$ cat src/rtl/cdb_arbiter_if.sv
// Common data bus arbiter bundle: functional-unit result handshake plus the
// registered broadcast bus that feeds the reservation stations.
// master: the functional-unit / consumer side. slave: the arbiter.
interface cdb_arbiter_if #(
  parameter int DATA_WIDTH = 64,
  parameter int N_REQ      = 5
);
  localparam int RS_W  = (N_REQ > 1) ? $clog2(N_REQ) : 1;
  localparam int CNT_W = $clog2(N_REQ + 1);

  logic [N_REQ-1:0]                 done_i;
  logic [N_REQ-1:0][DATA_WIDTH-1:0] data_i;
  logic [N_REQ-1:0]                 ready_o;
  logic                             flush_i;
  logic [N_REQ-1:0]                 grant_o;
  logic                             bcast_en_o;
  logic [DATA_WIDTH-1:0]            bcast_data_o;
  logic [RS_W-1:0]                  bcast_rs_o;
  logic [CNT_W-1:0]                 pending_cnt_o;

  modport slave (
    input  done_i, data_i, flush_i,
    output ready_o, grant_o, bcast_en_o, bcast_data_o, bcast_rs_o, pending_cnt_o
  );

  modport master (
    output done_i, data_i, flush_i,
    input  ready_o, grant_o, bcast_en_o, bcast_data_o, bcast_rs_o, pending_cnt_o
  );
endinterface

$ cat src/rtl/cdb_arbiter.sv
// cdb_arbiter: one-entry holding slot per functional unit, round-robin
// selection of at most one slot per cycle, registered CDB broadcast.
// bcast_rs_o carries the e_functional_unit encoding of the winning slot.
// Optional feature: define CDB_BYPASS_EN to let an empty slot whose unit is
// presenting a result compete directly (1-cycle minimum latency).
module cdb_arbiter #(
  parameter int DATA_WIDTH = 64,
  parameter int N_REQ      = 5
) (
  input  logic         clk,
  input  logic         rst,
  cdb_arbiter_if.slave bus
);
  localparam int RS_W  = (N_REQ > 1) ? $clog2(N_REQ) : 1;
  localparam int CNT_W = $clog2(N_REQ + 1);

  logic [N_REQ-1:0]                 pending_q, pending_d;
  logic [N_REQ-1:0][DATA_WIDTH-1:0] slot_data_q, slot_data_d;
  logic [RS_W-1:0]                  rr_ptr_q, rr_ptr_d;
  logic                             bcast_en_q, bcast_en_d;
  logic [DATA_WIDTH-1:0]            bcast_data_q, bcast_data_d;
  logic [RS_W-1:0]                  bcast_rs_q, bcast_rs_d;

  logic [N_REQ-1:0]      cand;
  logic [N_REQ-1:0]      grant;
  logic [N_REQ-1:0]      ready;
  logic [N_REQ-1:0]      bypass;
  logic                  win_vld;
  logic [RS_W-1:0]       win_idx;
  logic [DATA_WIDTH-1:0] win_data;
  logic [CNT_W-1:0]      cnt;

  // Candidate slots: held results, plus live results into empty slots when bypass is built in.
  always_comb begin
    cand = pending_q;
`ifdef CDB_BYPASS_EN
    if (!bus.flush_i) cand = pending_q | bus.done_i;
`endif
  end

  // Round-robin search starting at rr_ptr, ascending with wrap; first candidate wins.
  always_comb begin
    int        idx;
    logic [RS_W-1:0] idx_w;
    idx     = 0;
    idx_w   = '0;
    win_vld = 1'b0;
    win_idx = '0;
    for (int j = 0; j < N_REQ; j++) begin
      idx = int'(rr_ptr_q) + j;
      if (idx >= N_REQ) idx = idx - N_REQ;
      idx_w = RS_W'(idx);
      if (!win_vld && cand[idx_w]) begin
        win_vld = 1'b1;
        win_idx = idx_w;
      end
    end
  end

  // Grant/ready decode and winning-data mux; flush squashes both grant and ready.
  always_comb begin
    grant    = '0;
    bypass   = '0;
    win_data = slot_data_q[win_idx];
    if (win_vld && !bus.flush_i) grant[win_idx] = 1'b1;
`ifdef CDB_BYPASS_EN
    if (!pending_q[win_idx]) win_data = bus.data_i[win_idx];
    bypass = grant & ~pending_q;
`endif
    ready = bus.flush_i ? '0 : (~pending_q | grant);
  end

  // Next-state: slot capture/release, pointer advance and broadcast load.
  always_comb begin
    pending_d    = pending_q;
    slot_data_d  = slot_data_q;
    rr_ptr_d     = rr_ptr_q;
    bcast_en_d   = 1'b0;
    bcast_data_d = bcast_data_q;
    bcast_rs_d   = bcast_rs_q;
    if (bus.flush_i) begin
      pending_d = '0;
    end else begin
      // A granted slot that is refilled in the same cycle stays occupied.
      pending_d = (pending_q & ~grant) | (bus.done_i & ready & ~bypass);
      for (int i = 0; i < N_REQ; i++) begin
        if (bus.done_i[i] && ready[i]) slot_data_d[i] = bus.data_i[i];
      end
      if (|grant) begin
        bcast_en_d   = 1'b1;
        bcast_data_d = win_data;
        bcast_rs_d   = win_idx;
        rr_ptr_d     = (int'(win_idx) + 1 == N_REQ) ? '0 : win_idx + RS_W'(1);
      end
    end
  end

  // Control state and broadcast registers, cleared by the asynchronous reset.
  always_ff @(posedge clk or negedge rst) begin
    if (!rst) begin
      pending_q    <= '0;
      rr_ptr_q     <= '0;
      bcast_en_q   <= 1'b0;
      bcast_data_q <= '0;
      bcast_rs_q   <= '0;
    end else begin
      pending_q    <= pending_d;
      rr_ptr_q     <= rr_ptr_d;
      bcast_en_q   <= bcast_en_d;
      bcast_data_q <= bcast_data_d;
      bcast_rs_q   <= bcast_rs_d;
    end
  end

  // Slot payloads need no reset: they are only observed through pending.
  always_ff @(posedge clk) begin
    slot_data_q <= slot_data_d;
  end

  // Occupancy count is the popcount of the registered pending vector.
  always_comb begin
    cnt = '0;
    for (int i = 0; i < N_REQ; i++) cnt = cnt + CNT_W'(pending_q[i]);
  end

  assign bus.ready_o       = ready;
  assign bus.grant_o       = grant;
  assign bus.bcast_en_o    = bcast_en_q;
  assign bus.bcast_data_o  = bcast_data_q;
  assign bus.bcast_rs_o    = bcast_rs_q;
  assign bus.pending_cnt_o = cnt;
endmodule

$ cat src/flat_wrapper.sv
// flat-port wrapper written by rule: the top's interface ports become plain ports
module cdb_arbiter_flat 
#(
  parameter int DATA_WIDTH = 64,
  parameter int N_REQ      = 5
)
  (clk, rst, bus_done_i, bus_data_i, bus_flush_i, bus_ready_o, bus_grant_o, bus_bcast_en_o, bus_bcast_data_o, bus_bcast_rs_o, bus_pending_cnt_o);
  cdb_arbiter_if #(.DATA_WIDTH(DATA_WIDTH), .N_REQ(N_REQ)) bus_i ();
  input  logic clk;
  input  logic rst;
  input wire logic [$bits(bus_i.done_i)-1:0] bus_done_i;
  input wire logic [$bits(bus_i.data_i)-1:0] bus_data_i;
  input wire logic [$bits(bus_i.flush_i)-1:0] bus_flush_i;
  output wire logic [$bits(bus_i.ready_o)-1:0] bus_ready_o;
  output wire logic [$bits(bus_i.grant_o)-1:0] bus_grant_o;
  output wire logic [$bits(bus_i.bcast_en_o)-1:0] bus_bcast_en_o;
  output wire logic [$bits(bus_i.bcast_data_o)-1:0] bus_bcast_data_o;
  output wire logic [$bits(bus_i.bcast_rs_o)-1:0] bus_bcast_rs_o;
  output wire logic [$bits(bus_i.pending_cnt_o)-1:0] bus_pending_cnt_o;
  assign bus_i.done_i = bus_done_i;
  assign bus_i.data_i = bus_data_i;
  assign bus_i.flush_i = bus_flush_i;
  assign bus_ready_o = bus_i.ready_o;
  assign bus_grant_o = bus_i.grant_o;
  assign bus_bcast_en_o = bus_i.bcast_en_o;
  assign bus_bcast_data_o = bus_i.bcast_data_o;
  assign bus_bcast_rs_o = bus_i.bcast_rs_o;
  assign bus_pending_cnt_o = bus_i.pending_cnt_o;
  cdb_arbiter #(.DATA_WIDTH(DATA_WIDTH), .N_REQ(N_REQ)) u_core (.clk(clk), .rst(rst), .bus(bus_i));
endmodule
$ cat config.mk
export PLATFORM = asap7
export DESIGN_NAME = cdb_arbiter_flat
export DESIGN_NICKNAME = d
export VERILOG_FILES = /design/src/rtl/cdb_arbiter_if.sv /design/src/rtl/cdb_arbiter.sv /design/src/flat_wrapper.sv
export SDC_FILE = /design/constraint.sdc
export NUM_CORES = 1
export LEC_CHECK = 0
export ABC_AREA = 0
export BUFFER_PORTS_ARGS = -buffer_cell BUFx2_ASAP7_75t_R
export CAP_MARGIN = 20
export CELL_PAD_IN_SITES_DETAIL_PLACEMENT = 0
export CELL_PAD_IN_SITES_GLOBAL_PLACEMENT = 1
export CORE_MARGIN = 1.5
export CORE_UTILIZATION = 31
export CORNER = TC
export CTS_BUF_LIST = BUFx8_ASAP7_75t_R
export CTS_CLUSTER_DIAMETER = 15
export DETAILED_ROUTE_END_ITERATION = 7
export PLACE_DENSITY = 0.71
export SLEW_MARGIN = 40
export SYNTH_ARGS = -nofsm -noshare
export SYNTH_HDL_FRONTEND = slang
export SYNTH_SLANG_ARGS = --single-unit
$ cat constraint.sdc
# times in ps, capacitances in fF
create_clock -name clk -period 846 [get_ports clk]
set_input_delay 84.6 -clock clk [delete_from_list [all_inputs] [get_ports clk]]
set_output_delay 84.6 -clock clk [all_outputs]
set_load 2 [all_outputs]
After elaboration in Yosys (flattened, before gate mapping):

Index checks and enable logic that the tools add are counted.

* register bits: 396
* output and inout bits: 81
* logic and storage cells: 103
* input bits: 328

* reductions and logical operators: 23
* multiplexer cells: 35
* bitwise operators: 7
* equal/unequal tests: 1
* add/subtract/negate cells: 15
* order comparisons: 12

Operator list (count)
* binary-select mux 64 bit (select 3 bit): 1
* 2-to-1 mux 64 bit: 1
* 2-to-1 mux 3 bit: 11
* == test 32 x 4 -> 1 bit, second input constant: 1
* less-than comparator 3 x 4 -> 1 bit, second input constant: 6
* >= comparator 4 x 3 -> 1 bit, second input constant: 4
* binary-select mux 1 bit (select 3 bit): 5
* 2-to-1 mux 5 bit: 3
* subtractor 3 bit, second input constant: 5
* 2-to-1 mux 1 bit: 13
* AND reduction 2 bit: 6
* logical AND 1 bit: 11
* bitwise AND 5 bit: 2
* inverter 5 bit: 2
* OR 5 bit: 2
* adder 3 x 1 -> 3 bit: 3
* adder 3 x 1 -> 4 bit, second input constant: 2
* adder 3 x 2 -> 4 bit, second input constant: 2
* zero test 1 bit: 5
* OR reduction 5 bit: 1
* adder 3 x 3 -> 4 bit, second input constant: 1
* adder 3 x 1 -> 3 bit, second input constant: 1
* demux 1 bit (select 3 bit): 1
* >= comparator 3 x 1 -> 1 bit, second input constant: 1
* 3 further kinds: 3

Longest topological paths before layout:

Gate-level depths: netlist of run 1.

* depth after elaboration: 27
* mapped depth: 15
* depth with buffers taken out: 11

Least setup slack after synthesis of run 1:

OpenSTA, ideal clock, no wires.

* path type: register to output
* start point: register u_core.rr_ptr_q[0]
* end point: output bus_ready_o[2]
* path buffers: 3
* slack: 296.8 ps
* stages on the path, launching flop included: 14
* arrival time: 464.6 ps
* data required time: 761.4 ps
* path through: DFFASRHQNx1 INVx1 BUFx2 NAND2x1 AND4x1 AO211x2 AND3x1 OA31x2 OR2x2 AND4x1 BUFx2 BUFx2 NOR2x1 NOR2x1

* cells in the longest elaborated chain, start to end: 24
* elaborated cells between the ends (all ways): 56
* those cells by class: add/sub (9); order compare (7); mux (29); bitwise (1); reduce/logical (10)

RTL lines
* from (decl): line cdb_arbiter.sv:19 `logic [RS_W-1:0] rr_ptr_q, rr_ptr_d;`
* from (signal assigned): line cdb_arbiter.sv:108 `rr_ptr_q <= rr_ptr_d;`
* parallel branches: the longest is 21 deep, another holds adder 3 x 1 -> 4 bit
* 2-to-1 mux 5 bit (*): line cdb_arbiter.sv:65 `if (win_vld && !bus.flush_i) grant[win_idx] = 1'b1;`
* via bus_grant_o[2]: line flat_wrapper.sv:15 `output wire logic [$bits(bus_i.grant_o)-1:0] bus_grant_o;`
* OR 5 bit (*): line cdb_arbiter.sv:70 `ready = bus.flush_i ? '0 : (~pending_q | grant);`
* 2-to-1 mux 5 bit (*): line cdb_arbiter.sv:70
* to (decl): line flat_wrapper.sv:14 `output wire logic [$bits(bus_i.ready_o)-1:0] bus_ready_o;`

Mark *: on every way through the listed nets, which the timed path passes. The select of a mux whose other input is x is not followed.

Final worst setup path of run 1:

* start point: register u_core.rr_ptr_q[2]
* end point: output bus_grant_o[2]

* cells in the longest elaborated chain, start to end: 22
* elaborated cells between the ends (all ways): 54
* those cells by class: add/sub (9); order compare (7); mux (28); reduce/logical (10)

RTL lines (line)
* parallel branches: the longest is 21 deep, another holds adder 3 x 1 -> 4 bit
* 2-to-1 mux 5 bit (*): cdb_arbiter.sv:65
* to (decl): flat_wrapper.sv:15

Every way passes the cells marked *. The select of a mux whose other input is x is not followed.

==> impl_metrics.csv, run 1 <==
group,metric,value,unit
flow_run,maxCapViolCount,0,
worst_setup_path,startpoint_type,"flip-flop",
place,routabilityCongestion,0.587,
clock_tree,cts-buffers-inserted,52,
sta,relSlewSlack,35.7,%
route,wl_per_cell,3.12,µm
synthesis,ys_warn_count,1,
worst_setup_path,cp-startpoint,"u_core.rr_ptr_q[2]",
place,placed_cell_area,331,µm²
worst_setup_path,r2r_end,"u_core.slot_data_q[190]",
sta,post-route-period-util,92.5,%
layout,instances_no_fill,3055,
worst_setup_path,crit_type,"flip-flop to primary output",
clock_tree,cts.path.max_buffers,3,
global_routing,grt_pass1_wl,13700,µm
sta,fmax,1.28,GHz
global_routing,grt_start_max_net_pins,102,
place,pre_cts_ws,160,ps
route,route.m4.wl,1060,µm
pwr,power.leakage,284,nW
clock_tree,cts_hold_buf,0,
sta,whs,13.3,ps
worst_setup_path,critPathMaxFanout,31,
global_routing,grt_pass1_vias,21900,
route,drtIter0Drc,580,
synthesis,yosysSeqAreaShare,40.9,%
route,vias,24500,
worst_setup_path,cp_data_required_time,761,ps
pwr,swShare,38.3,%
route,drc_errors,0,
sta,tns,0,ps
place,post-place-cells,2935,
floorplanning,ios,409,
pwr,power_density,11200,nW/µm²
sta,setup_ws,63.4,ps
synthesis,synth_area,299,µm²
synthesis,synthTopCellsByCount,"320 x DFFHQNx1, 276 x INVx1, 243 x BUFx2",
floorplanning,design.core.area,954,µm²
clock_tree,clkLatencyLatePin,91,ps
floorplanning,die_h,34.0,µm
floorplanning,die_area,1160,µm²
floorplanning,initial_utilization,31.3,%
place,numPortBuffers,408,
floorplanning,die_x,34.0,µm
route,ant_nets,0,
sta,slew_violations,0,
sta,period_minus_slack,783,ps
route,dr.pass1.iters,4,
layout,design_area,353,µm²
layout,nets,3056,
clock_tree,cts_tree,"built",
synthesis,synth_top_area_share,31.3,%
route,m2_length,3730,µm
clock_tree,cts.sinks,396,
pwr,p_sw,1.51,mW
layout,fillers,4631,
synthesis,ys_types,38,
layout,n_antenna_cell,0,
synthesis,synth_largest_area_cell,"DFFHQNx1",
pwr,peakVddDrop,0.00459,V
clock_tree,cts_setup_buffers,0,
synthesis,synth_cells,2356,
synthesis,ys_ff_latch,396,
synthesis,postSynth.asyncResetShare,19.2,%
synthesis,synth_area_leaders,"DFFHQNx1 31%, DFFASRHQNx1 9.7%, AO21x1 5.9%",
route,vias_per_cell,8.02,
pwr,p_int,2.43,mW
place,dp_hpwl,6770,µm
synthesis,synth_most_common_cell,"DFFHQNx1",
sta,skew,5.92,ps
status,status,"complete, no violations",
pwr,power.share.combinational,59.1,%
layout,area_growth_syn_to_layout,18.2,%
pwr,pwr-share-clk,12.5,%
worst_setup_path,reg2regPathDepth,12,
clock_tree,clk_pin_slew,15,ps
worst_setup_path,rr_startpoint,"u_core.rr_ptr_q[2]",
clock_tree,root_buffer,"BUFx8",
sta,hold_violations,0,
worst_setup_path,cp-end-kind,"primary output",
pwr,seq_power_share,28.4,%
route,wl_m3,4300,µm
route,drt-total-wl,9530,µm
synthesis,synth_flop_cell,"DFFHQNx1",
synthesis,avgSynthCellArea,0.127,µm²
worst_setup_path,crit_arrival,698,ps
global_routing,gr-total-overflow,0,
global_routing,grt.total_usage,9.48,%
layout,drive_above_1_share,30.1,%
clock_tree,cts_max_level,2,
clock_tree,cts_resized,0,
min_path,hold_path_class,"input port to async pin",
sta,rsz0062_at_grt,"false",
worst_setup_path,r2r_setup_slack,160,ps
sta,setup_violations,0,
sta,worst_pin_slew,206,ps
floorplanning,rows,114,
==> worst max path at each step <==
stage | end | slack, ps | cells past startpoint
detailed placement | bus_grant_o[2] | 160 | 11
floorplan | bus_ready_o[2] | 297 | 13
global route | bus_grant_o[2] | 39 | 11
finish | bus_grant_o[2] | 63 | 11
global placement | bus_grant_o[2] | 173 | 11
CTS | bus_grant_o[2] | 58 | 11
==> critical path, stage by stage (launching register included) <==
cell	delay, ps
DFFASRHQNx1	54
BUFx3	38
INVx1	59
NAND2x1	41
AND4x1	43
AO211x2	35
AND3x1	41
OA31x2	68
OR2x2	38
AND4x1	78
BUFx3	61
BUFx2	38
==> cell usage in the layout (no fill, tap or decap), types with 9 or more instances in the layout <==
| cell | instances |
|---|---|
| INVx1 | 290 |
| OA211x2 | 135 |
| OAI21x1 | 134 |
| NOR2x1 | 142 |
| DFFHQNx1 | 320 |
| BUFx3 | 31 |
| OR5x1 | 65 |
| BUFx2 | 408 |
| BUFx8 | 67 |
| AO21x1 | 201 |
| TIEHIx1 | 76 |
| OA21x2 | 84 |
| BUFx16f | 16 |
| BUFx6f | 9 |
| DFFASRHQNx1 | 76 |
| BUFx24 | 12 |
| AND2x2 | 17 |
| OR3x1 | 133 |
| AO32x1 | 64 |
| NAND2x1 | 145 |
| AND3x1 | 136 |
| AO22x1 | 127 |
==> flip-flops by register name, indices dropped and copies added (netlist names) <==
signal                   count
u_core.bus.bcast_data_o     64
u_core.bus.bcast_en_o        1
u_core.bus.bcast_rs_o        3
u_core.cand                  5
u_core.rr_ptr_q              3
u_core.slot_data_q         320
==> stage by stage <==
| stage | total power [mW] | util, % |
|---|---|---|
| after global routing | 4.09 | 37.0 |
| after detailed placement | 3.36 | 34.7 |
| after global placement | 3.30 | 34.2 |
| final | 3.95 | 37.0 |
| after floorplan | 2.98 | - |
| after CTS | 3.85 | 36.1 |
==> cell families after synthesis <==
logic type      count (synthesis)  synth area share (%)
simple gates                  658                  20.0
flops                         396                  40.9
fa+ha+maj                       2                 0.112
xor+xnor                        6                 0.322
other cells                     1                0.0147
compound gates                768                  28.5
buf+inv                       525                  10.1
==> metal layers <==
| metal | part of all wire [%] | global-route usage, % |
|---|---|---|
| M2 | 39 | 22.7 |
| M3 | 45 | 18.0 |
| M4 | 11 | 2.92 |
| M6 | 0 | 0 |
| M5 | 4.7 | 2.74 |
| M7 | 0 | 0 |
==> power by group through the flow <==
stage          Sequential, mW  Combinational [mW]  Clock [mW]
3_5_place_dp             1.14                2.23           0
6_report                 1.12                2.33       0.492
2_1_floorplan            1.12                1.86           0
3_3_place_gp             1.14                2.16           0
5_1_grt                  1.13                2.44       0.518
4_1_cts                  1.12                2.23       0.497
==> cell type report <==
type,instances,area [µm²],share of cell area [%]
Inverter,277,12.2,3.45
Sequential cell,396,122,34.6
Clock buffer,67,11.7,3.32
Multi-Input combinational cell,1434,146,41.4
Tap cell,286,8.34,2.36
Timing Repair Buffer,490,47.3,13.4
Clock inverter,29,1.87,0.529
Tie cell,76,3.32,0.942
Note: power is estimated with default switching activity, not from simulation.
==> run 2: changes to the inputs <==
--- a/config.mk
+++ b/config.mk
@@ -8,2 +8,3 @@
 export ABC_AREA = 0
+export ABC_CLOCK_PERIOD_IN_PS = 846
 export BUFFER_PORTS_ARGS = -buffer_cell BUFx2_ASAP7_75t_R
@@ -17,2 +18,3 @@
 export CTS_CLUSTER_DIAMETER = 15
+export CTS_CLUSTER_SIZE = 10
 export DETAILED_ROUTE_END_ITERATION = 7
==> constraint.sdc (replaced) <==
# times in ps, capacitances in fF
create_clock -name clk -period 846 [get_ports clk]
set_input_delay 0 -clock clk [delete_from_list [all_inputs] [get_ports clk]]
set_output_delay 0 -clock clk [all_outputs]
set_load 2 [all_outputs]
==> run 2 against run 1 <==
Compared with the run above:
- the flow now finishes with violations (hold timing)
- maximum frequency decreased by 1.6%
- final area increased by 27%
- critical path depth increased by 2
- via count increased by 25%
- wire length increased by 13%
- clock skew decreased by 0.27 ps
- combinational power increased by 11%
- die area unchanged
- sequential power about the same
- register-to-register slack got worse by 40 ps
- core utilization increased by 9.9 points
- critical path type unchanged
- largest power group unchanged
- highest routed layer is now M7
==> impl_metrics.csv, run 2 (synthesis results as in run 1) <==
group,metric,value,unit
status,status,"complete, but fails checks",
status,violations,"hold timing",
layout,n_antenna_cell,0,
clock_tree,clkLatencyLatePin,88,ps
sta,fmax,1.26,GHz
worst_setup_path,cp_data_required_time,846,ps
worst_setup_path,r2r_setup_slack,120,ps
sta,slew_violations,0,
sta,post-route-period-util,94.1,%
floorplanning,rows,114,
floorplanning,design.core.area,954,µm²
layout,largest_register_ffs,320,
worst_setup_path,rr_startpoint,"u_core.rr_ptr_q[0]",
route,vias,30600,
sta,worst_pin_slew,202,ps
layout,design_area,447,µm²
layout,instances_no_fill,4369,
place,post-place-cells,2931,
worst_setup_path,critPathMaxFanout,61,
worst_setup_path,crit_arrival,796,ps
worst_setup_path,reg2regPathDepth,13,
layout,area_growth_syn_to_layout,49.8,%
place,numPortBuffers,408,
route,vias_per_cell,7.01,
layout,final_common_cell,"BUFx2",
global_routing,grt_start_max_net_pins,130,
place,pre_cts_ws,157,ps
pwr,power.share.combinational,62.8,%
flow_run,maxCapViolCount,0,
sta,hold_violations,54,
min_path,holdPathStages,5,
route,drc_errors,0,
route,dr.pass1.iters,4,
clock_tree,cts_tree,"built",
sta,tns,0,ps
sta,period_minus_slack,796,ps
floorplanning,ios,409,
clock_tree,cts-buffers-inserted,45,
pwr,power.leakage,379,nW
worst_setup_path,crit_type,"flip-flop to primary output",
worst_setup_path,cp-end-kind,"primary output",
place,dp_hpwl,6710,µm
pwr,p_sw,1.58,mW
layout,drive_above_1_share,52.3,%
pwr,pwr-share-clk,9.5,%
pwr,peakVddDrop,0.00363,V
sta,setup_violations,0,
route,ant_nets,0,
pwr,p_int,2.53,mW
worst_setup_path,startpoint_type,"flip-flop",
worst_setup_path,path_cells,"INVx1, AO21x1, OA21x2, OA33x2, AND2x2, AO221x2, BUFx3, OR3x1, AO21x1, NAND2x1, BUFx3, AND2x2, BUFx2",
layout,top_register,"u_core.slot_data_q",
clock_tree,cts.path.max_buffers,3,
global_routing,grt.total_usage,9.87,%
pwr,seq_power_share,27.7,%
route,route.m4.wl,1180,µm
clock_tree,root_buffer,"BUFx8",
route,wl_m3,5160,µm
floorplanning,die_area,1160,µm²
global_routing,grt_pass1_wl,14500,µm
floorplanning,initial_utilization,31.3,%
floorplanning,die_h,34.0,µm
pwr,swShare,38.4,%
floorplanning,die_x,34.0,µm
layout,nets,4385,
sta,rsz0062_at_grt,"false",
global_routing,gr-total-overflow,0,
route,m2_length,3930,µm
sta,setup_ws,50.3,ps
clock_tree,cts.sinks,396,
worst_setup_path,cp_slowest_cell,"DFFASRHQNx1",
layout,final_cell_mix,"1740 x BUFx2, 320 x DFFHQNx1, 303 x INVx1",
worst_setup_path,crit_path_max_incr_delay,135,ps
route,wl_per_cell,2.46,µm
place,placed_cell_area,330,µm²
min_path,holdPathEnd,"u_core.slot_data_q[56]",
worst_setup_path,r2r_end,"u_core.slot_data_q[104]",
sta,skew,5.65,ps
sta,relSlewSlack,36.9,%
route,drtIter0Drc,815,
min_path,hold_path_class,"input port to flip-flop",
route,drt-total-wl,10800,µm
sta,whs,-12.2,ps
place,routabilityCongestion,0.577,
min_path,worstHoldStart,"bus_data_i[56]",
clock_tree,cts_max_level,2,
global_routing,grt_pass1_vias,25200,
clock_tree,clk_pin_slew,17,ps
pwr,power_density,9180,nW/µm²
[run 2: what timing repair did]
action                    4_1_cts  5_1_grt
setup buffers                   0        0
hold endpoints to repair      362      325
hold buffers                  603      730
gates resized for setup         0        0
[run 2: area by class of cell]
cell class | instances | area [µm²]
fillers | 4520 | 507
multi-input cells | 1434 | 146
repair buffers | 1826 | 146
flip-flops and latches | 396 | 122
inverters | 277 | 12.2
well taps | 286 | 8.34
clock buffers | 45 | 7.87
tie cells | 76 | 3.32
clock inverters | 29 | 1.30
[run 2: routing by layer]
layer / vias up / global-route usage [%] / part of all wire, %
M6: 2 / 0 / 0.019
M1: 11600 / - / -
M7: - / 0 / 0.028
M4: 399 / 2.61 / 11
M3: 2330 / 19.3 / 48
M2: 16300 / 23.5 / 36
M5: 8 / 2.88 / 4.5
[run 2: worst max-delay path, delay by kind of cell, from the launching register on]
family                 cells  cell delay (ps)
AO/OA/AOI/OAI              5              198
buffers and inverters      4              197
flip-flops                 1              135
AND/OR/NAND/NOR            4              135
[run 2: stage by stage]
stage,util [%],power (mW)
after floorplan,-,2.98
after global placement,34.1,3.29
after detailed placement,34.6,3.35
after CTS,40.2,3.87
after global routing,46.9,4.23
final,46.9,4.10
[run 2: worst max path at each step]
stage | from | cells past startpoint | end
final | u_core.rr_ptr_q[0] | 13 | bus_ready_o[1]
after floorplan | u_core.rr_ptr_q[0] | 13 | u_core.slot_data_q[184]
after global routing | u_core.rr_ptr_q[0] | 13 | bus_ready_o[1]
after CTS | u_core.rr_ptr_q[0] | 13 | bus_ready_o[1]
after global placement | u_core.rr_ptr_q[0] | 11 | u_core.slot_data_q[109]
after detailed placement | u_core.rr_ptr_q[0] | 12 | u_core.slot_data_q[99]
[run 2: power by group through the flow]
stage / Sequential (mW) / Clock [mW] / Combinational [mW]
floorplan: 1.12 / 0 / 1.86
global placement: 1.15 / 0 / 2.14
detailed placement: 1.15 / 0 / 2.20
CTS: 1.13 / 0.392 / 2.34
global route: 1.15 / 0.411 / 2.67
finish: 1.14 / 0.389 / 2.58
==> run 3: changes to the inputs <==
CAP_MARGIN = default   (was 20)
REMOVE_ABC_BUFFERS = 1   (was default)
==> run 3 against run 2 <==
Compared with the run above:
- the run still ends with hold timing unresolved
- final cell count rose by 0.30%
- hold slack got worse by 2.8 ps
- sequential power about the same
==> impl_metrics.csv, run 3 (synthesis results as in run 1) <==
group,metric,value,unit
sta,worst_pin_slew,193,ps
sta,fmax,1.29,GHz
clock_tree,root_buffer,"BUFx8",
sta,period_minus_slack,775,ps
place,routabilityCongestion,0.603,
place,dp_hpwl,6780,µm
floorplanning,ios,409,
sta,post-route-period-util,91.6,%
layout,area_growth_syn_to_layout,49.4,%
route,wl_m3,5440,µm
clock_tree,cts_setup_buffers,0,
worst_setup_path,crit_path_frequent_cell,"AND2x2",
route,m2_length,3790,µm
worst_setup_path,cp_data_required_time,846,ps
clock_tree,cts_hold_buf,609,
route,ant_nets,0,
pwr,power.leakage,375,nW
floorplanning,die_area,1160,µm²
clock_tree,cts.sinks,396,
route,route.m4.wl,1290,µm
clock_tree,cts_resized,0,
worst_setup_path,critPathMaxFanout,54,
global_routing,grt_start_max_net_pins,130,
worst_setup_path,rr_startpoint,"u_core.rr_ptr_q[2]",
route,drtIter0Drc,703,
status,status,"complete, but fails checks",
layout,top_register,"u_core.slot_data_q",
route,wl_per_cell,2.52,µm
worst_setup_path,crit_type,"flip-flop to primary output",
clock_tree,cts-buffers-inserted,45,
global_routing,grt.total_usage,10.2,%
worst_setup_path,startpoint_type,"flip-flop",
clock_tree,cts_tree,"built",
floorplanning,die_x,34.0,µm
layout,final_common_cell,"BUFx2",
place,numPortBuffers,408,
min_path,hold_path_class,"input port to flip-flop",
route,drt-total-wl,11000,µm
worst_setup_path,crit_path_max_incr_delay,122,ps
sta,whs,-15.0,ps
pwr,p_total,4.08,mW
global_routing,gr-total-overflow,0,
layout,drive_above_1_share,52.3,%
sta,slew_violations,0,
worst_setup_path,path_cells,"INVx1, AND2x2, OR4x1, OAI21x1, AND2x2, AOI221x1, AND2x2, AO21x1, NAND2x1, BUFx6f, AND2x2, BUFx2",
worst_setup_path,cp-startpoint,"u_core.rr_ptr_q[2]",
floorplanning,initial_utilization,31.3,%
clock_tree,clk_pin_slew,19,ps
clock_tree,cts.path.max_buffers,3,
route,top_layer_used,"M5",
layout,largest_register_ffs,320,
clock_tree,clkLatencyLatePin,92,ps
worst_setup_path,cp-end-kind,"primary output",
sta,rsz0062_at_grt,"false",
sta,hold_violations,62,
pwr,power_density,9160,nW/µm²
global_routing,grt_pass1_vias,25400,
layout,final_cell_mix,"1747 x BUFx2, 320 x DFFHQNx1, 307 x INVx1",
worst_setup_path,cp_slowest_cell,"DFFASRHQNx1",
route,vias,30800,
flow_run,maxCapViolCount,0,
layout,n_antenna_cell,0,
layout,fin_util,46.7,%
global_routing,grt_pass1_wl,14800,µm
floorplanning,rows,114,
floorplanning,design.core.area,954,µm²
worst_setup_path,crit_arrival,775,ps
route,dr.pass1.iters,6,
sta,setup_violations,0,
status,violations,"hold timing",
min_path,worstHoldStart,"bus_data_i[246]",
pwr,peakVddDrop,0.00476,V
layout,nets,4391,
clock_tree,cts_max_level,2,
route,vias_per_cell,7.02,
floorplanning,die_h,34.0,µm
sta,skew,8.99,ps
route,drc_errors,0,
sta,relSlewSlack,39.7,%
==> run 3: worst max-delay path: cells and delay by family, from the launching register on <==
| kind | cells | cell delay [ps] |
|---|---|---|
| buf+inv | 3 | 159 |
| compound gates | 3 | 94 |
| simple gates | 6 | 283 |
| flops | 1 | 122 |
==> run 3: power by group <==
group | switching, mW | total, mW | internal, mW
Sequential | 0.163 | 1.13 | 0.968
Combinational | 1.19 | 2.55 | 1.36
Clock | 0.207 | 0.403 | 0.195
Total | 1.56 | 4.08 | 2.52
==> run 3: worst paths after layout <==
| check | depth (start not counted) | slack [ps] | to |
|---|---|---|---|
| min in group asynchronous | 6 | -6 | u_core.bus.bcast_en_o |
| worst min-delay path | 5 | -15 | u_core.slot_data_q[246] |
| worst max-delay path | 12 | 71 | bus_ready_o[1] |
| max in group asynchronous | 8 | 744 | u_core.bus.bcast_data_o[48] |
| worst max register to register | 13 | 130 | u_core.slot_data_q[196] |
| worst min register to register | 1 | 58 | u_core.slot_data_q[128] |
==> run 3: cell type report <==
class,count,area (µm²)
clock inverter,34,1.55
clock buffer,47,8.22
sequential,396,122
timing repair buffer,1832,144
multi-input combinational,1434,146
tap,286,8.34
tie,76,3.32
fill,4537,508
inverter,277,12.2
==> run 3: metal layers <==
| metal | up-vias | GRT usage (%) |
|---|---|---|
| M6 | 0 | 0.0212 |
| M4 | 421 | 2.97 |
| M1 | 11600 | - |
| M5 | 0 | 2.59 |
| M2 | 16400 | 22.7 |
| M7 | - | 0.139 |
| M3 | 2379 | 21.3 |
==> run 3: stage by stage <==
stage | setup slack (ps) | TNS (ps) | instance area (µm²) | hold WS (ps) | cells
after global routing | 44.0 | 0 | 446 | -21.6 | 4382
after CTS | 78.6 | 0 | 387 | -61.3 | 3634
after detailed placement | 177 | 0 | 333 | 17.3 | 2944
after global placement | 162 | 0 | 327 | 16.4 | 2924
final | 70.7 | 0 | 446 | -15.0 | 4382
after floorplan | -631 | -168436 | 284 | -21.2 | 2183
